## config.mk

```make
export PLATFORM = ihp-sg13g2
export DESIGN_NAME = lsu_subword
export DESIGN_NICKNAME = d
export VERILOG_FILES = /design/src/rtl/lsu_subword.sv
export SDC_FILE = /design/constraint.sdc
export NUM_CORES = 1
export LEC_CHECK = 0
export ABC_AREA = 1
export BUFFER_PORTS_ARGS = -buffer_cell sg13g2_buf_2
export CAP_MARGIN = 20
export CORE_UTILIZATION = 58
export CTS_BUF_LIST = sg13g2_buf_2 sg13g2_buf_4 sg13g2_buf_8
export DETAILED_ROUTE_END_ITERATION = 7
export PLACE_DENSITY = 0.93
export SETUP_SLACK_MARGIN = 0.5
export SLEW_MARGIN = 20
export SYNTH_ARGS = -nofsm -noshare
export SYNTH_HDL_FRONTEND = slang
export SYNTH_SLANG_ARGS = --single-unit
export TNS_END_PERCENT = 50
```

## constraint.sdc

```tcl
create_clock -name i_clk -period 4.3 [get_ports i_clk]
set_input_delay 0.645 -clock i_clk [delete_from_list [all_inputs] [get_ports i_clk]]
set_output_delay 0.645 -clock i_clk [all_outputs]
set_load 0.02 [all_outputs]
```

## src/rtl/lsu_subword.sv

```systemverilog
// lsu_subword: RV32I load/store unit between the execute stage and a
// word-addressed data memory. Loads are aligned and extended with zero
// latency; SW writes in the same cycle; SB/SH are a two-cycle
// read-modify-write that stalls the core during the read cycle.
// Misaligned, out-of-range and illegal-funct3 accesses raise o_fault and
// are suppressed.
// Optional build macro: LSU_PERF_EN adds the o_rmw_cnt / o_fault_cnt
// performance counters.
module lsu_subword #(
    parameter int unsigned MEM_WORDS = 256
) (
    input  logic        i_clk,
    input  logic        i_rst_n,
    input  logic        i_req,
    input  logic        i_we,
    input  logic [2:0]  i_funct3,
    input  logic [31:0] i_addr,
    input  logic [31:0] i_wdata,
    output logic [31:0] o_rdata,
    output logic        o_stall,
    output logic        o_fault,
    output logic        o_mem_we,
    output logic [31:0] o_mem_addr,
    output logic [31:0] o_mem_wdata,
    input  logic [31:0] i_mem_rdata
`ifdef LSU_PERF_EN
   ,output logic [31:0] o_rmw_cnt,
    output logic [31:0] o_fault_cnt
`endif
);

    typedef enum logic {
        ST_IDLE  = 1'b0,
        ST_WRITE = 1'b1
    } state_t;

    // RV32I funct3 width/sign codes
    localparam logic [2:0] F3_B  = 3'd0;
    localparam logic [2:0] F3_H  = 3'd1;
    localparam logic [2:0] F3_W  = 3'd2;
    localparam logic [2:0] F3_BU = 3'd4;
    localparam logic [2:0] F3_HU = 3'd5;

    // Word-index limit, sized to compare directly with i_addr[31:2]
    localparam logic [29:0] MEM_WORDS_W = 30'(MEM_WORDS);

    state_t      state;
    logic [31:0] addr_q;
    logic [31:0] merge_q;

    logic        illegal;
    logic        misaligned;
    logic        out_of_range;
    logic        fault_det;
    logic        rmw_start;
    logic [7:0]  byte_sel;
    logic [15:0] half_sel;
    logic [31:0] load_data;
    logic [31:0] merged;

    // Decode the fault conditions for the request presented in IDLE
    always_comb begin
        // NOTE: every signal written here gets a default first so that no
        // path leaves it unassigned, which would otherwise infer a latch.
        illegal    = 1'b0;
        misaligned = 1'b0;
        if (i_we) begin
            illegal = !(i_funct3 inside {F3_B, F3_H, F3_W});
        end else begin
            illegal = !(i_funct3 inside {F3_B, F3_H, F3_W, F3_BU, F3_HU});
        end
        case (i_funct3)
            F3_H, F3_HU: misaligned = i_addr[0];
            F3_W:        misaligned = (i_addr[1:0] != 2'b00);
            default:     misaligned = 1'b0;
        endcase
        out_of_range = (i_addr[31:2] >= MEM_WORDS_W);
        fault_det    = i_req && (state == ST_IDLE)
                       && (illegal || misaligned || out_of_range);
        rmw_start    = i_req && (state == ST_IDLE) && !fault_det
                       && i_we && (i_funct3 != F3_W);
    end

    // Select and extend the addressed lane of the memory word for loads
    always_comb begin
        byte_sel  = 8'h00;
        half_sel  = 16'h0000;
        load_data = 32'h0000_0000;
        case (i_addr[1:0])
            2'd0:    byte_sel = i_mem_rdata[7:0];
            2'd1:    byte_sel = i_mem_rdata[15:8];
            2'd2:    byte_sel = i_mem_rdata[23:16];
            default: byte_sel = i_mem_rdata[31:24];
        endcase
        half_sel = i_addr[1] ? i_mem_rdata[31:16] : i_mem_rdata[15:0];
        case (i_funct3)
            F3_B:    load_data = {{24{byte_sel[7]}}, byte_sel};
            F3_H:    load_data = {{16{half_sel[15]}}, half_sel};
            F3_W:    load_data = i_mem_rdata;
            F3_BU:   load_data = {24'h000000, byte_sel};
            F3_HU:   load_data = {16'h0000, half_sel};
            default: load_data = 32'h0000_0000;
        endcase
    end

    // Insert the store lane into the old word; other bytes keep memory value
    always_comb begin
        merged = i_mem_rdata;
        if (i_funct3 == F3_B) begin
            merged[{i_addr[1:0], 3'b000} +: 8] = i_wdata[7:0];
        end else begin
            merged[{i_addr[1], 4'b0000} +: 16] = i_wdata[15:0];
        end
    end

    // Drive the core and memory sides from the current state and request
    always_comb begin
        o_stall     = 1'b0;
        o_fault     = 1'b0;
        o_mem_we    = 1'b0;
        o_rdata     = 32'h0000_0000;
        o_mem_addr  = {i_addr[31:2], 2'b00};
        o_mem_wdata = i_wdata;
        if (state == ST_WRITE) begin
            // Core inputs are held stable but ignored during the write cycle
            o_mem_addr  = addr_q;
            o_mem_wdata = merge_q;
            o_mem_we    = 1'b1;
        end else if (i_req) begin
            if (fault_det) begin
                o_fault = 1'b1;
            end else if (!i_we) begin
                o_rdata = load_data;
            end else if (i_funct3 == F3_W) begin
                o_mem_we = 1'b1;
            end else begin
                o_stall = 1'b1;
            end
        end
    end

    // RMW sequencer: capture the merged word in IDLE, write it in WRITE
    always_ff @(posedge i_clk or negedge i_rst_n) begin
        // NOTE: state registers use non-blocking assignments so every flop
        // samples pre-edge values regardless of statement order.
        if (!i_rst_n) begin
            state   <= ST_IDLE;
            addr_q  <= 32'h0000_0000;
            merge_q <= 32'h0000_0000;
        end else begin
            case (state)
                ST_IDLE: begin
                    if (rmw_start) begin
                        merge_q <= merged;
                        addr_q  <= {i_addr[31:2], 2'b00};
                        state   <= ST_WRITE;
                    end
                end
                default: begin
                    state <= ST_IDLE;
                end
            endcase
        end
    end

`ifdef LSU_PERF_EN
    // Count completed RMW writes and faulting request cycles (wrapping)
    always_ff @(posedge i_clk or negedge i_rst_n) begin
        if (!i_rst_n) begin
            o_rmw_cnt   <= 32'h0000_0000;
            o_fault_cnt <= 32'h0000_0000;
        end else begin
            if (state == ST_WRITE) begin
                o_rmw_cnt <= o_rmw_cnt + 32'd1;
            end
            if (i_req && o_fault) begin
                o_fault_cnt <= o_fault_cnt + 32'd1;
            end
        end
    end
`endif

endmodule

```

; Word-level counts from Yosys, hierarchy flattened
; Index checks and enable logic that the tools add are counted.
[classes]
n_addsub = 2
order_cmp = 1
n_eq_ne = 7
shift = 4
mux = 29
bitwise = 1
n_reduce_logical = 17
[ops]
columns = operator, n
row1 = $mux 32, 7
row2 = $pmux 32 s5, 1
row3 = $bwmux 32, 2
row4 = $shift 16x7->32 const A, 1
row5 = $shift 8x7->32 const A, 1
row6 = $shiftx 16x7->32, 1
row7 = $shiftx 8x7->32, 1
row8 = $ge 30x9->1 const B, 1
row9 = $pmux 8 s3, 1
row10 = $mux 1, 16
row11 = $mux 16, 1
row12 = $neg 5->7, 2
row13 = $eq 3x3->1 const B, 2
row14 = $logic_and 1x1->1, 5
row15 = $reduce_bool 5->1, 1
row16 = $eq 3x1->1 const B, 1
row17 = $eq 3x2->1 const B, 1
row18 = $logic_not 1->1, 3
row19 = $logic_not 3->1, 1
row20 = $ne 3x2->1 const B, 1
row21 = $reduce_bool 3->1, 1
row22 = $eq 2x1->1 const B, 1
row23 = $eq 2x2->1 const B, 1
row24 = $logic_not 2->1, 1
row25 = other kinds (6), 7
[totals]
ff_bits = 63
inputBits = 103
output_inout_bits = 99

; Longest topological paths before layout
; Gate-level depths: netlist of the first run.
[logic_depth]
depth_word = 13
mapped_depth = 13

; Worst setup path before layout of the first run
; OpenSTA, ideal clock, no wires.
[synth_timing]
path_type = input to output
start = input i_addr[1]
end = output o_rdata[28]
t_arrival_ns = 1.665
required_ns = 3.655
path_slack_ns = 1.990
cell_stages = 12
path_cell_list = buf_8 > nor2_1 > buf_8 > nor2_2 > buf_8 > o21ai_1 > nand2_2 > o21ai_1 > buf_8 > buf_16 > nor2b_2 > nor2_2
[synth_via]
elab_chain_cells = 8
word_cells_on_any_way = 15
cone_classes = eq/ne: 2 / mux: 8 / reduce/logical: 5
[synth_lines]
columns = item, line_no
row1 = "start, declared", 17  ; input logic [31:0] i_addr,
row2 = "parallel branches: the longest is 5 deep, another holds $pmux 32 s5", --
row3 = $mux 32 *, 130  ; if (fault_det) begin
row4 = $mux 32 *, 129  ; end else if (i_req) begin
row5 = $mux 32 *, 124  ; if (state == ST_WRITE) begin
row6 = "end, declared", 19  ; output logic [31:0] o_rdata,
; Every way passes the cells marked *.

; Worst setup path after layout of the first run
[layout_timing]
start = input i_funct3[1]
end = output o_rdata[4]
[layout_via]
elab_chain_cells = 10
word_cells_on_any_way = 20
cone_classes = eq/ne: 4 / mux: 7 / reduce/logical: 9
[layout_lines]
columns = item, line_no
row1 = "start, declared", 16  ; input logic [2:0] i_funct3,
row2 = "$eq 3x1->1, or another cell as far along", --
row3 = $reduce_bool 5->1 or $reduce_bool 3->1 (tied branches), "70, 68"
row4 = $logic_not 1->1 (on tied branches), "70, 68"
row5 = $mux 1, 67  ; if (i_we) begin
row6 = $logic_or 1x1->1 (2 in a row), 79  ; && (illegal || misaligned || out_of_range);
row7 = $logic_and 1x1->1, 79
row8 = $mux 32 *, 130
row9 = $mux 32 *, 129
row10 = $mux 32 *, 124
; Mark *: on every way between the ends. The rest lies on a longest branch, timed or not.

==> flow_results.xml, run 1 <==
<?xml version="1.0" encoding="UTF-8"?>
<metrics>
  <group name="critical_path">
    <metric name="worst-path-max-fanout" unit="">8</metric>
    <metric name="end_kind" unit="">output port</metric>
    <metric name="cp.arrival" unit="ns">2.29</metric>
    <metric name="ff2ff_path_depth" unit="">6</metric>
    <metric name="worstPathRequired" unit="ns">3.65</metric>
    <metric name="setup.worst_path.class" unit="">input pin to output port</metric>
    <metric name="worstSetupStartpointType" unit="">input pin</metric>
  </group>
  <group name="synth">
    <metric name="synth.most_common_cell" unit="">sg13g2_nand2_1</metric>
    <metric name="synth.area.top_cells" unit="">sg13g2_dfrbpq_1 (34%), sg13g2_nand2_1 (16%), sg13g2_mux2_1 (6.7%)</metric>
    <metric name="syn-instance-count" unit="">745</metric>
    <metric name="netlist.area_leader.share" unit="">0.337</metric>
    <metric name="synth_commonest_cells" unit="">sg13g2_nand2_1 (204), sg13g2_nand3_1 (68), sg13g2_a21oi_1 (67), sg13g2_nor2_1 (65), sg13g2_dfrbpq_1 (63)</metric>
    <metric name="synth_seq_area_share" unit="">0.337</metric>
    <metric name="postSynthAreaPerCell" unit="sq um">12.3</metric>
    <metric name="synth_ff_type" unit="">sg13g2_dfrbpq_1</metric>
    <metric name="synth.largest_area_cell" unit="">sg13g2_dfrbpq_1</metric>
    <metric name="synth.ff_latch_count" unit="">63</metric>
    <metric name="ys.warnings.count" unit="">1</metric>
    <metric name="post_synth_instance_area" unit="sq mm">0.00916</metric>
    <metric name="number_of_distinct_library_cells_after_synthesis" unit="">26</metric>
  </group>
  <group name="global_routing">
    <metric name="groute.usage.overall" unit="">0.123</metric>
    <metric name="grt_max_degree" unit="">17</metric>
    <metric name="grt_overflow" unit="">0</metric>
    <metric name="grt_antenna_before_repair" unit="">0</metric>
    <metric name="grt_pass1_vias" unit="">5661</metric>
    <metric name="grt_pass1_wl" unit="mm">37.0</metric>
  </group>
  <group name="floorplanning">
    <metric name="tapCellCount" unit="">0</metric>
    <metric name="row_count" unit="">32</metric>
    <metric name="chipWidth" unit="microns">161</metric>
    <metric name="num_io_pins" unit="">202</metric>
    <metric name="full_die_area" unit="sq mm">0.0258</metric>
    <metric name="core-area" unit="sq mm">0.0152</metric>
    <metric name="die_height" unit="microns">161</metric>
    <metric name="starting_density" unit="">0.605</metric>
  </group>
  <group name="clock_tree">
    <metric name="cts.sinks" unit="">63</metric>
    <metric name="cts_buffers" unit="">17</metric>
    <metric name="ctsHtreeMaxLevel" unit="">4</metric>
    <metric name="clock_tree.root_cell" unit="">sg13g2_buf_4</metric>
    <metric name="tritoncts" unit="">built</metric>
    <metric name="clk_path_buf_depth" unit="">2</metric>
    <metric name="clk_pin_slew" unit="ns">0.03</metric>
    <metric name="postCtsSetupBuffers" unit="">0</metric>
    <metric name="cts-hold-fix-buffers" unit="">0</metric>
    <metric name="postCtsResizedCells" unit="">0</metric>
    <metric name="later_pin_clock_latency_in_the_skew_report" unit="ns">0.32</metric>
  </group>
  <group name="timing">
    <metric name="final.setup_skew" unit="ns">0.00511</metric>
    <metric name="setup_tns" unit="ns">0</metric>
    <metric name="drv_fanout" unit="">1</metric>
    <metric name="finalHoldViolCount" unit="">0</metric>
    <metric name="maxClockFrequency" unit="MHz">341</metric>
    <metric name="setup_violations" unit="">0</metric>
    <metric name="period_share" unit="">0.682</metric>
    <metric name="timing.slew.headroom" unit="">0.837</metric>
    <metric name="grt_setup_unrepaired" unit="">no</metric>
    <metric name="worst_slew_pin_slew" unit="ns">0.409</metric>
    <metric name="timing_max_transition_violations_final" unit="">0</metric>
    <metric name="period_minus_slack" unit="ns">2.93</metric>
  </group>
  <group name="outcome">
    <metric name="violated_checks" unit="">fanout limit</metric>
    <metric name="status" unit="">complete, but fails checks</metric>
  </group>
  <group name="worst_hold_path">
    <metric name="hold_class" unit="">register to register</metric>
    <metric name="timing.hold.worst_path_depth" unit="">2</metric>
  </group>
  <group name="power">
    <metric name="ir_worst_vdd" unit="mV">3.43</metric>
    <metric name="power_per_cell_area" unit="mW/mm^2">126</metric>
    <metric name="total_leakage_power" unit="nW">305</metric>
    <metric name="report.power.total" unit="W">0.00142</metric>
  </group>
  <group name="finish">
    <metric name="final_area" unit="sq mm">0.0113</metric>
    <metric name="layout-area-overhead-vs-synth" unit="%">23.7</metric>
    <metric name="nNetsFinal" unit="">1091</metric>
    <metric name="num_antenna_cells" unit="">0</metric>
    <metric name="layout-drive-gt1-share" unit="">0.246</metric>
  </group>
  <group name="placed_design">
    <metric name="numPortBuffers" unit="">199</metric>
    <metric name="dp.final_hpwl" unit="mm">20.1</metric>
    <metric name="place_congestion" unit="">0.607</metric>
    <metric name="dpl-instance-area" unit="sq mm">0.0109</metric>
  </group>
  <group name="flow_run">
    <metric name="maxCapViolCount" unit="">0</metric>
  </group>
  <group name="route">
    <metric name="dr.pass1.iters" unit="">5</metric>
    <metric name="route.detailed.drc" unit="">0</metric>
    <metric name="via_per_inst" unit="">5.85</metric>
    <metric name="route.final.wire_length" unit="mm">24.0</metric>
    <metric name="vias" unit="">5772</metric>
    <metric name="wire_per_inst" unit="microns">24.3</metric>
    <metric name="residual_antenna_violating_net_count_after_detailed_routing" unit="">0</metric>
    <metric name="drt_iter0_markers" unit="">449</metric>
  </group>
</metrics>
per-stage QoR:
stage               instances   util  setup WS, ns  hold slack, ns
floorplan                 746      -          1.99           0.254
global placement          969  0.722          1.49           0.266
detailed placement        969  0.722          1.42           0.266
CTS                       987  0.748          1.40           0.277
global route              987  0.748          1.21           0.291
finish                    987  0.748          1.37           0.273
cells by family after synthesis:
family          share of synthesized area
simple gates                        0.342
flops                               0.337
mux                                0.0674
other cells                      0.000792
compound gates                      0.150
buf+inv                             0.102
area by class of cell:
| class | instances | area [sq um] |
|---|---|---|
| Multi-Input combinational cell | 570 | 5130 |
| Timing Repair Buffer | 281 | 2400 |
| Clock inverter | 1 | 5.44 |
| Sequential cell | 63 | 3090 |
| Tie cell | 2 | 14.5 |
| Inverter | 53 | 303 |
| Fill cell | 750 | 3820 |
| Clock buffer | 17 | 392 |
critical path, stage by stage:
cell	delay, ns
sg13g2_buf_2	0.08
sg13g2_inv_1	0.06
sg13g2_nor3_1	0.33
sg13g2_nand2_1	0.11
sg13g2_nand3_1	0.08
sg13g2_nor2_1	0.06
sg13g2_nand3_1	0.12
sg13g2_buf_1	0.17
sg13g2_buf_1	0.20
sg13g2_buf_1	0.22
sg13g2_a21oi_1	0.08
sg13g2_buf_2	0.12
cell usage in the layout (no fill, tap or decap):
| cell type | instances |
|---|---|
| sg13g2_nor3_2 | 1 |
| sg13g2_nor2_2 | 12 |
| sg13g2_buf_2 | 199 |
| sg13g2_dfrbpq_1 | 63 |
| sg13g2_mux2_1 | 34 |
| sg13g2_o21ai_1 | 40 |
| sg13g2_nor2b_2 | 10 |
| sg13g2_buf_8 | 16 |
| sg13g2_buf_4 | 1 |
| sg13g2_inv_1 | 52 |
| sg13g2_a21oi_1 | 67 |
| sg13g2_and2_1 | 6 |
| sg13g2_a22oi_1 | 36 |
| sg13g2_nor2_1 | 65 |
| sg13g2_tielo | 2 |
| sg13g2_inv_8 | 1 |
| sg13g2_a21o_1 | 1 |
| sg13g2_buf_1 | 82 |
| sg13g2_inv_2 | 1 |
| sg13g2_nand3_1 | 68 |
| sg13g2_nand2_1 | 204 |
| sg13g2_nor3_1 | 2 |
| sg13g2_nand2_2 | 2 |
| sg13g2_nor2b_1 | 11 |
| sg13g2_nand2b_1 | 11 |
registers in the layout, indices dropped and copies added (netlist names):
register,count
addr_q,30
merge_q,32
state,1
path summary, 6_finish.rpt:
path | from | slack (ns) | end
max | i_funct3[1] | 1.37 | o_rdata[4]
min | addr_q[13] | 0.27 | addr_q[13]
max reg2reg | state | 2.83 | merge_q[31]
min reg2reg | addr_q[13] | 0.27 | addr_q[13]
max in group asynchronous | i_rst_n | 2.79 | addr_q[11]
min in group asynchronous | i_rst_n | 0.53 | merge_q[13]
per-layer routing:
metal | track usage | vias to the layer above | wire, microns
Metal1 | - | 2972 | -
Metal3 | 0.198 | 247 | 10900
Metal5 | 0 | - | 41
Metal2 | 0.305 | 2544 | 11800
Metal4 | 0.000701 | 9 | 1230
where the power goes:
part,internal (W),switching (W)
Sequential,0.000768,0.000000000213
Clock,0.000280,0.000164
Combinational,0.0000833,0.000128
No activity file was read; power rests on OpenSTA's default activity.
==> inputs of run 2 (changes only) <==
--- a/config.mk
+++ b/config.mk
@@ -5,13 +5,13 @@
 export SDC_FILE = /design/constraint.sdc
 export NUM_CORES = 1
 export LEC_CHECK = 0
-export ABC_AREA = 1
+export ABC_AREA = 0
 export BUFFER_PORTS_ARGS = -buffer_cell sg13g2_buf_2
 export CAP_MARGIN = 20
-export CORE_UTILIZATION = 58
+export CORE_UTILIZATION = 47
 export CTS_BUF_LIST = sg13g2_buf_2 sg13g2_buf_4 sg13g2_buf_8
 export DETAILED_ROUTE_END_ITERATION = 7
-export PLACE_DENSITY = 0.93
+export PLACE_DENSITY = 0.83
 export SETUP_SLACK_MARGIN = 0.5
 export SLEW_MARGIN = 20
 export SYNTH_ARGS = -nofsm -noshare
==> constraint.sdc (replaced) <==
create_clock -name i_clk -period 2.5 [get_ports i_clk]
set_input_delay 0.375 -clock i_clk [delete_from_list [all_inputs] [get_ports i_clk]]
set_output_delay 0.375 -clock i_clk [all_outputs]
set_load 0.02 [all_outputs]
==> run 2 against run 1 <==
  * The flow still finishes with violations (fanout limit)
  * Setup slack worse by 0.84 ns
  * Worst hold slack worse by 0.031 ns
  * Clock skew is 0.0028 ns lower
  * Global-route usage is 2.0 points lower
  * Highest routed layer unchanged
==> flow_results.xml, run 2 <==
<?xml version="1.0" encoding="UTF-8"?>
<metrics>
  <group name="floorplanning">
    <metric name="chipWidth" unit="microns">165</metric>
    <metric name="row_count" unit="">34</metric>
    <metric name="full_die_area" unit="sq mm">0.0273</metric>
    <metric name="die_height" unit="microns">165</metric>
    <metric name="starting_density" unit="">0.478</metric>
    <metric name="tapCellCount" unit="">0</metric>
    <metric name="core-area" unit="sq mm">0.0167</metric>
    <metric name="num_io_pins" unit="">202</metric>
  </group>
  <group name="timing">
    <metric name="period_minus_slack" unit="ns">1.97</metric>
    <metric name="final.setup_skew" unit="ns">0.00228</metric>
    <metric name="maxClockFrequency" unit="MHz">507</metric>
    <metric name="worst_slew_pin_slew" unit="ns">0.535</metric>
    <metric name="finalHoldViolCount" unit="">0</metric>
    <metric name="grt_setup_unrepaired" unit="">yes</metric>
    <metric name="timing_max_transition_violations_final" unit="">0</metric>
    <metric name="timing.slew.headroom" unit="">0.786</metric>
    <metric name="setup_violations" unit="">0</metric>
    <metric name="period_share" unit="">0.788</metric>
    <metric name="setup_tns" unit="ns">0</metric>
    <metric name="hold_slack" unit="ns">0.241</metric>
    <metric name="drv_fanout" unit="">1</metric>
  </group>
  <group name="global_routing">
    <metric name="use_metal4" unit="">0.00237</metric>
    <metric name="groute.layer.metal2.usage" unit="">0.254</metric>
    <metric name="groute.usage.overall" unit="">0.103</metric>
    <metric name="grt_antenna_before_repair" unit="">0</metric>
    <metric name="grt_pass1_wl" unit="mm">31.2</metric>
    <metric name="grt_max_degree" unit="">17</metric>
    <metric name="groute.layer.metal3.usage" unit="">0.164</metric>
    <metric name="grt.busiest_layer" unit="">Metal2</metric>
    <metric name="grt_pass1_vias" unit="">4295</metric>
    <metric name="grt_overflow" unit="">0</metric>
  </group>
  <group name="critical_path">
    <metric name="path_cells" unit="">buf_2, nor4_1, nand4_1, nor3_2, nand3b_1, buf_8, buf_1, a21oi_1, buf_2</metric>
    <metric name="reg2reg_start" unit="">state</metric>
    <metric name="cpMaxStageDelayCell" unit="">sg13g2_nor3_2</metric>
    <metric name="critical-path-top-cell-by-count" unit="">sg13g2_buf_2</metric>
    <metric name="cpPeakStageDelay" unit="ns">0.20</metric>
    <metric name="worstSetupStartpointType" unit="">input pin</metric>
    <metric name="worst-path-max-fanout" unit="">7</metric>
    <metric name="ff2ff_path_depth" unit="">6</metric>
    <metric name="worstPathRequired" unit="ns">2.12</metric>
    <metric name="cp.arrival" unit="ns">1.60</metric>
    <metric name="worst_path_dominant_cell_family" unit="">simple AND/OR/NAND/NOR gates</metric>
    <metric name="worstReg2RegEnd" unit="">merge_q[11]</metric>
    <metric name="critical_path.n_buffers_inverters" unit="">4</metric>
    <metric name="setup.worst_path.class" unit="">input pin to output port</metric>
    <metric name="ff2ff_setup_slack" unit="ns">0.78</metric>
    <metric name="end_kind" unit="">output port</metric>
  </group>
  <group name="power">
    <metric name="net_switching_share_of_the_total_power" unit="">0.185</metric>
    <metric name="switchingPower" unit="W">0.000455</metric>
    <metric name="ir_worst_vdd" unit="mV">3.72</metric>
    <metric name="power_frac_comb" unit="">0.136</metric>
    <metric name="report.power.total" unit="W">0.00245</metric>
    <metric name="power_per_cell_area" unit="mW/mm^2">236</metric>
    <metric name="intPower" unit="W">0.00200</metric>
    <metric name="share_seq_of_total_power" unit="">0.555</metric>
    <metric name="total_leakage_power" unit="nW">475</metric>
    <metric name="clkPwrFrac" unit="">0.309</metric>
  </group>
  <group name="placed_design">
    <metric name="place_congestion" unit="">0.602</metric>
    <metric name="dp.final_hpwl" unit="mm">17.7</metric>
    <metric name="numPortBuffers" unit="">199</metric>
    <metric name="dpl-instance-area" unit="sq mm">0.00968</metric>
  </group>
  <group name="worst_hold_path">
    <metric name="timing.hold.worst_path_depth" unit="">2</metric>
    <metric name="hold_path_startpoint" unit="">i_addr[8]</metric>
    <metric name="hold-path-endpoint" unit="">addr_q[8]</metric>
    <metric name="hold_class" unit="">input pin to register</metric>
  </group>
  <group name="finish">
    <metric name="layout-drive-gt1-share" unit="">0.392</metric>
    <metric name="largest_reg_flops" unit="">32</metric>
    <metric name="post-route-util" unit="">0.624</metric>
    <metric name="most_common_cell_after_layout_fill_and_taps_aside" unit="">sg13g2_buf_2</metric>
    <metric name="final_area" unit="sq mm">0.0104</metric>
    <metric name="largestRegisters" unit="">merge_q x32, addr_q x30, state x1</metric>
    <metric name="nNetsFinal" unit="">767</metric>
    <metric name="num_antenna_cells" unit="">0</metric>
    <metric name="final_cell_mix" unit="">sg13g2_buf_2 (200), sg13g2_mux2_1 (118), sg13g2_dfrbpq_1 (62)</metric>
    <metric name="layout-area-overhead-vs-synth" unit="%">30.5</metric>
    <metric name="registers.top_by_ff_count" unit="">merge_q</metric>
    <metric name="fillers" unit="">819</metric>
  </group>
  <group name="route">
    <metric name="residual_antenna_violating_net_count_after_detailed_routing" unit="">0</metric>
    <metric name="wire_per_inst" unit="microns">32.2</metric>
    <metric name="route.detailed.drc" unit="">0</metric>
    <metric name="drt_iter0_markers" unit="">302</metric>
    <metric name="dr.pass1.iters" unit="">4</metric>
    <metric name="via_per_inst" unit="">6.33</metric>
    <metric name="vias" unit="">4198</metric>
    <metric name="route.final.wire_length" unit="mm">21.4</metric>
  </group>
  <group name="synth">
    <metric name="synth_commonest_cells" unit="">sg13g2_mux2_1 (118), sg13g2_dfrbpq_1 (63), sg13g2_nor2b_1 (39), sg13g2_nand2_1 (29), sg13g2_a22oi_1 (24)</metric>
    <metric name="yosys.area_share.xor_xnor" unit="">0</metric>
    <metric name="synth.area.top_cells" unit="">sg13g2_dfrbpq_1 (39%), sg13g2_mux2_1 (27%), sg13g2_nor2b_1 (4.4%)</metric>
    <metric name="synth_seq_area_share" unit="">0.388</metric>
    <metric name="syn-instance-count" unit="">424</metric>
    <metric name="post_synth_and_or_nand_nor_area_fraction" unit="">0.129</metric>
    <metric name="postSynthAreaPerCell" unit="sq um">18.8</metric>
    <metric name="area_fraction_in_compound_gates_after_synthesis" unit="">0.110</metric>
    <metric name="post_synth_instance_area" unit="sq mm">0.00796</metric>
    <metric name="synth.most_common_cell" unit="">sg13g2_mux2_1</metric>
    <metric name="synth_ff_type" unit="">sg13g2_dfrbpq_1</metric>
    <metric name="netlist.area_leader.share" unit="">0.388</metric>
    <metric name="ys.warnings.count" unit="">1</metric>
    <metric name="synth.ff_latch_count" unit="">63</metric>
    <metric name="synth.largest_area_cell" unit="">sg13g2_dfrbpq_1</metric>
    <metric name="number_of_distinct_library_cells_after_synthesis" unit="">26</metric>
    <metric name="synthMuxAreaShare" unit="">0.307</metric>
    <metric name="synth_comb_area_leader" unit="">multiplexers</metric>
  </group>
  <group name="clock_tree">
    <metric name="ctsHtreeMaxLevel" unit="">4</metric>
    <metric name="cts-hold-fix-buffers" unit="">0</metric>
    <metric name="tritoncts" unit="">built</metric>
    <metric name="later_pin_clock_latency_in_the_skew_report" unit="ns">0.33</metric>
    <metric name="cts.sinks" unit="">63</metric>
    <metric name="cts_buffers" unit="">17</metric>
    <metric name="clk_path_buf_depth" unit="">2</metric>
    <metric name="clock_tree.root_cell" unit="">sg13g2_buf_4</metric>
    <metric name="clk_pin_slew" unit="ns">0.03</metric>
  </group>
  <group name="flow_run">
    <metric name="maxCapViolCount" unit="">0</metric>
  </group>
  <group name="outcome">
    <metric name="status" unit="">complete, but fails checks</metric>
    <metric name="violated_checks" unit="">fanout limit</metric>
  </group>
</metrics>
-- run 2: power by group through the flow --
stage          Clock (W)  Sequential, W  Combinational [W]
3_3_place_gp           0        0.00138           0.000313
4_1_cts         0.000766        0.00136           0.000323
3_5_place_dp           0        0.00138           0.000320
2_1_floorplan          0        0.00138           0.000171
6_report        0.000758        0.00136           0.000334
5_1_grt         0.000813        0.00136           0.000356
-- run 2: worst max path at each step --
stage	start	endpoint	slack, ns	cells past startpoint
4_1_cts	i_addr[18]	o_rdata[11]	0.51	9
6_report	i_addr[20]	o_rdata[0]	0.53	9
5_1_grt	i_addr[30]	o_rdata[5]	0.46	9
3_5_place_dp	i_addr[18]	o_rdata[11]	0.30	8
3_3_place_gp	i_addr[18]	o_rdata[8]	0.37	8
2_1_floorplan	i_addr[22]	o_rdata[10]	0.88	7
-- run 2: cell families after synthesis --
group,after synthesis
AOI/OAI and AO/OA,79
buffers and inverters,44
DFF,63
muxes,126
other,1
and+or+nand+nor,111
-- run 2: layer usage --
| metal | vias up | routed length [microns] |
|---|---|---|
| Metal1 | 2068 | - |
| Metal2 | 1942 | 10700 |
| Metal3 | 177 | 9750 |
| Metal4 | 11 | 890 |
| Metal5 | - | 69 |
-- run 2: per-stage QoR --
step	worst slack, ns	std cells
after floorplan	0.882	425
after global placement	0.366	636
after detailed placement	0.302	636
after CTS	0.510	659
after global routing	0.462	663
final	0.529	663
-- run 2: area by class of cell --
type	count	area, sq um	share of cell area
multi-input combinational	316	4390	0.423
timing repair buffer	262	2480	0.239
sequential	63	3090	0.297
clock inverter	1	5.44	0.000524
inverter	2	10.9	0.00105
clock buffer	17	392	0.0377
tie	2	14.5	0.00140
-- run 2: what timing repair did --
action                                  in CTS  in global routing
setup buffers                                5                  4
endpoints found under the setup margin      48                 40
pin swaps                                    3                  7
resized for setup                            2                 22
hold endpoints to repair                     0                  0
==> inputs of run 3 (changes only) <==
--- a/config.mk
+++ b/config.mk
@@ -8,10 +8,10 @@
 export ABC_AREA = 0
 export BUFFER_PORTS_ARGS = -buffer_cell sg13g2_buf_2
 export CAP_MARGIN = 20
-export CORE_UTILIZATION = 47
+export CORE_UTILIZATION = 52
 export CTS_BUF_LIST = sg13g2_buf_2 sg13g2_buf_4 sg13g2_buf_8
 export DETAILED_ROUTE_END_ITERATION = 7
-export PLACE_DENSITY = 0.83
+export PLACE_DENSITY = 0.87
 export SETUP_SLACK_MARGIN = 0.5
 export SLEW_MARGIN = 20
 export SYNTH_ARGS = -nofsm -noshare
==> constraint.sdc (replaced) <==
create_clock -name i_clk -period 1.9 [get_ports i_clk]
set_input_delay 0.285 -clock i_clk [delete_from_list [all_inputs] [get_ports i_clk]]
set_output_delay 0.285 -clock i_clk [all_outputs]
set_load 0.02 [all_outputs]
==> run 3 against run 2 <==
  * Sequential share of layout area shrank 1.7 points
  * Critical path depth is the same
  * Worst hold slack lost 0.082 ns
  * Register-to-register slack got worse by 0.28 ns
  * The run still ends with fanout limit unresolved
  * Via count up 4.3%
  * Largest cell class unchanged
==> flow_results.xml, run 3 (synthesis results as in run 2) <==
<?xml version="1.0" encoding="UTF-8"?>
<metrics>
  <group name="outcome">
    <metric name="status" unit="">complete, but fails checks</metric>
    <metric name="violated_checks" unit="">fanout limit</metric>
  </group>
  <group name="finish">
    <metric name="num_antenna_cells" unit="">0</metric>
    <metric name="nNetsFinal" unit="">779</metric>
    <metric name="most_common_cell_after_layout_fill_and_taps_aside" unit="">sg13g2_buf_2</metric>
    <metric name="largestRegisters" unit="">merge_q x32, addr_q x30, state x1</metric>
    <metric name="registers.top_by_ff_count" unit="">merge_q</metric>
    <metric name="layout-area-overhead-vs-synth" unit="%">38.6</metric>
    <metric name="largest_reg_flops" unit="">32</metric>
    <metric name="final_area" unit="sq mm">0.0110</metric>
    <metric name="layout-drive-gt1-share" unit="">0.416</metric>
    <metric name="final_cell_mix" unit="">sg13g2_buf_2 (182), sg13g2_mux2_1 (118), sg13g2_dfrbpq_1 (62)</metric>
  </group>
  <group name="critical_path">
    <metric name="worstPathRequired" unit="ns">1.62</metric>
    <metric name="critical_path.n_buffers_inverters" unit="">4</metric>
    <metric name="setup.worst_path.class" unit="">input pin to output port</metric>
    <metric name="path_cells" unit="">buf_2, nor4_2, nand4_1, nor3_2, nand3b_1, buf_8, buf_8, a21oi_2, buf_8</metric>
    <metric name="end_kind" unit="">output port</metric>
    <metric name="worstSetupStartpointType" unit="">input pin</metric>
    <metric name="cpMaxStageDelayCell" unit="">sg13g2_nand4_1</metric>
    <metric name="cp.arrival" unit="ns">1.44</metric>
    <metric name="worst-path-max-fanout" unit="">5</metric>
    <metric name="worst_path_dominant_cell_family" unit="">simple AND/OR/NAND/NOR gates</metric>
    <metric name="cpPeakStageDelay" unit="ns">0.21</metric>
    <metric name="critical-path-top-cell-by-count" unit="">sg13g2_buf_8</metric>
  </group>
  <group name="timing">
    <metric name="timing_max_transition_violations_final" unit="">0</metric>
    <metric name="period_minus_slack" unit="ns">1.72</metric>
    <metric name="worst_slew_pin_slew" unit="ns">0.569</metric>
    <metric name="setup_tns" unit="ns">0</metric>
    <metric name="final.setup_skew" unit="ns">0.00347</metric>
    <metric name="drv_fanout" unit="">1</metric>
    <metric name="hold_slack" unit="ns">0.159</metric>
    <metric name="finalHoldViolCount" unit="">0</metric>
    <metric name="setup_violations" unit="">0</metric>
    <metric name="period_share" unit="">0.906</metric>
    <metric name="maxClockFrequency" unit="MHz">581</metric>
    <metric name="grt_setup_unrepaired" unit="">yes</metric>
    <metric name="timing.slew.headroom" unit="">0.773</metric>
  </group>
  <group name="power">
    <metric name="switchingPower" unit="W">0.000609</metric>
    <metric name="net_switching_share_of_the_total_power" unit="">0.187</metric>
    <metric name="total_leakage_power" unit="nW">350</metric>
    <metric name="clkPwrFrac" unit="">0.307</metric>
    <metric name="report.power.total" unit="W">0.00325</metric>
    <metric name="share_seq_of_total_power" unit="">0.551</metric>
    <metric name="power_per_cell_area" unit="mW/mm^2">295</metric>
    <metric name="intPower" unit="W">0.00264</metric>
    <metric name="power_frac_comb" unit="">0.141</metric>
    <metric name="ir_worst_vdd" unit="mV">5.54</metric>
  </group>
  <group name="placed_design">
    <metric name="numPortBuffers" unit="">199</metric>
    <metric name="dp.final_hpwl" unit="mm">17.8</metric>
    <metric name="place_congestion" unit="">0.608</metric>
    <metric name="dpl-instance-area" unit="sq mm">0.00977</metric>
  </group>
  <group name="route">
    <metric name="route.detailed.drc" unit="">0</metric>
    <metric name="metal2Wirelength" unit="mm">11.7</metric>
    <metric name="dr.pass1.iters" unit="">5</metric>
    <metric name="detailroute.wirelength.metal4" unit="mm">1.08</metric>
    <metric name="routed-wl-metal3" unit="mm">9.71</metric>
    <metric name="drt_iter0_markers" unit="">433</metric>
    <metric name="route.final.wire_length" unit="mm">22.6</metric>
    <metric name="via_per_inst" unit="">6.48</metric>
    <metric name="residual_antenna_violating_net_count_after_detailed_routing" unit="">0</metric>
    <metric name="wire_per_inst" unit="microns">33.4</metric>
    <metric name="vias" unit="">4377</metric>
  </group>
  <group name="clock_tree">
    <metric name="later_pin_clock_latency_in_the_skew_report" unit="ns">0.33</metric>
    <metric name="clock_tree.root_cell" unit="">sg13g2_buf_4</metric>
    <metric name="ctsHtreeMaxLevel" unit="">4</metric>
    <metric name="clk_path_buf_depth" unit="">2</metric>
    <metric name="cts_buffers" unit="">17</metric>
    <metric name="cts-hold-fix-buffers" unit="">0</metric>
    <metric name="tritoncts" unit="">built</metric>
    <metric name="clk_pin_slew" unit="ns">0.03</metric>
    <metric name="cts.sinks" unit="">63</metric>
  </group>
  <group name="global_routing">
    <metric name="grt_pass1_wl" unit="mm">33.0</metric>
    <metric name="grt_pass1_vias" unit="">4452</metric>
    <metric name="grt_overflow" unit="">0</metric>
    <metric name="groute.usage.overall" unit="">0.115</metric>
    <metric name="grt_max_degree" unit="">17</metric>
    <metric name="grt_antenna_before_repair" unit="">0</metric>
  </group>
  <group name="floorplanning">
    <metric name="starting_density" unit="">0.534</metric>
    <metric name="core-area" unit="sq mm">0.0149</metric>
    <metric name="die_height" unit="microns">159</metric>
    <metric name="tapCellCount" unit="">0</metric>
    <metric name="row_count" unit="">32</metric>
    <metric name="num_io_pins" unit="">202</metric>
    <metric name="full_die_area" unit="sq mm">0.0252</metric>
    <metric name="chipWidth" unit="microns">159</metric>
  </group>
  <group name="flow_run">
    <metric name="maxCapViolCount" unit="">0</metric>
  </group>
  <group name="worst_hold_path">
    <metric name="hold_class" unit="">input pin to register</metric>
  </group>
</metrics>
[run 3: cell count changes in the layout (fill, tap and decap cells not counted), sizes merged]
cell and change:
buf +12
[run 3: metal layers]
layer,GRT usage,vias to the layer above,share of wire
Metal1,-,2092,-
Metal2,0.297,2085,0.52
Metal3,0.177,198,0.43
Metal4,0,2,0.048
Metal5,0,-,0.0010
[run 3: power groups by stage]
stage | registers, W | logic, W | clock network [W]
5_1_grt | 0.00179 | 0.000486 | 0.00107
4_1_cts | 0.00179 | 0.000440 | 0.00101
3_5_place_dp | 0.00181 | 0.000425 | 0
2_1_floorplan | 0.00181 | 0.000228 | 0
6_report | 0.00179 | 0.000459 | 0.000999
3_3_place_gp | 0.00181 | 0.000411 | 0
[run 3: repair_timing]
action | in CTS | in global routing
pin swaps | 7 | 9
gates resized for setup | 50 | 30
setup buffers | 9 | 6
endpoints found under the hold margin | 0 | 0
endpoints found under the setup margin | 123 | 97
[run 3: through the flow]
| step | util | instances | setup WS [ns] |
|---|---|---|---|
| after CTS | 0.713 | 669 | 0.224 |
| final | 0.739 | 675 | 0.178 |
| after global placement | 0.655 | 642 | 0.103 |
| after detailed placement | 0.655 | 642 | 0.0135 |
| after global routing | 0.739 | 675 | 0.0618 |
| after floorplan | - | 425 | 0.482 |
[run 3: final timing paths]
| check | startpoint | endpoint | slack [ns] | depth (start not counted) |
|---|---|---|---|---|
| worst max-delay path | i_addr[27] | o_rdata[15] | 0.18 | 9 |
| worst max register to register | state | addr_q[3] | 0.50 | 8 |
| worst min register to register | addr_q[12] | addr_q[12] | 0.28 | 1 |
| min in group asynchronous | i_rst_n | merge_q[7] | 0.34 | 2 |
| max in group asynchronous | i_rst_n | addr_q[25] | 1.21 | 3 |
| worst min-delay path | i_addr[9] | addr_q[9] | 0.16 | 2 |
[run 3: cell type report]
cell class	instances	area, sq um
Multi-Input combinational cell	316	4440
Fill cell	617	3890
Sequential cell	63	3090
Timing Repair Buffer	274	3080
Clock buffer	17	392
Tie cell	2	14.5
Inverter	2	10.9
Clock inverter	1	5.44
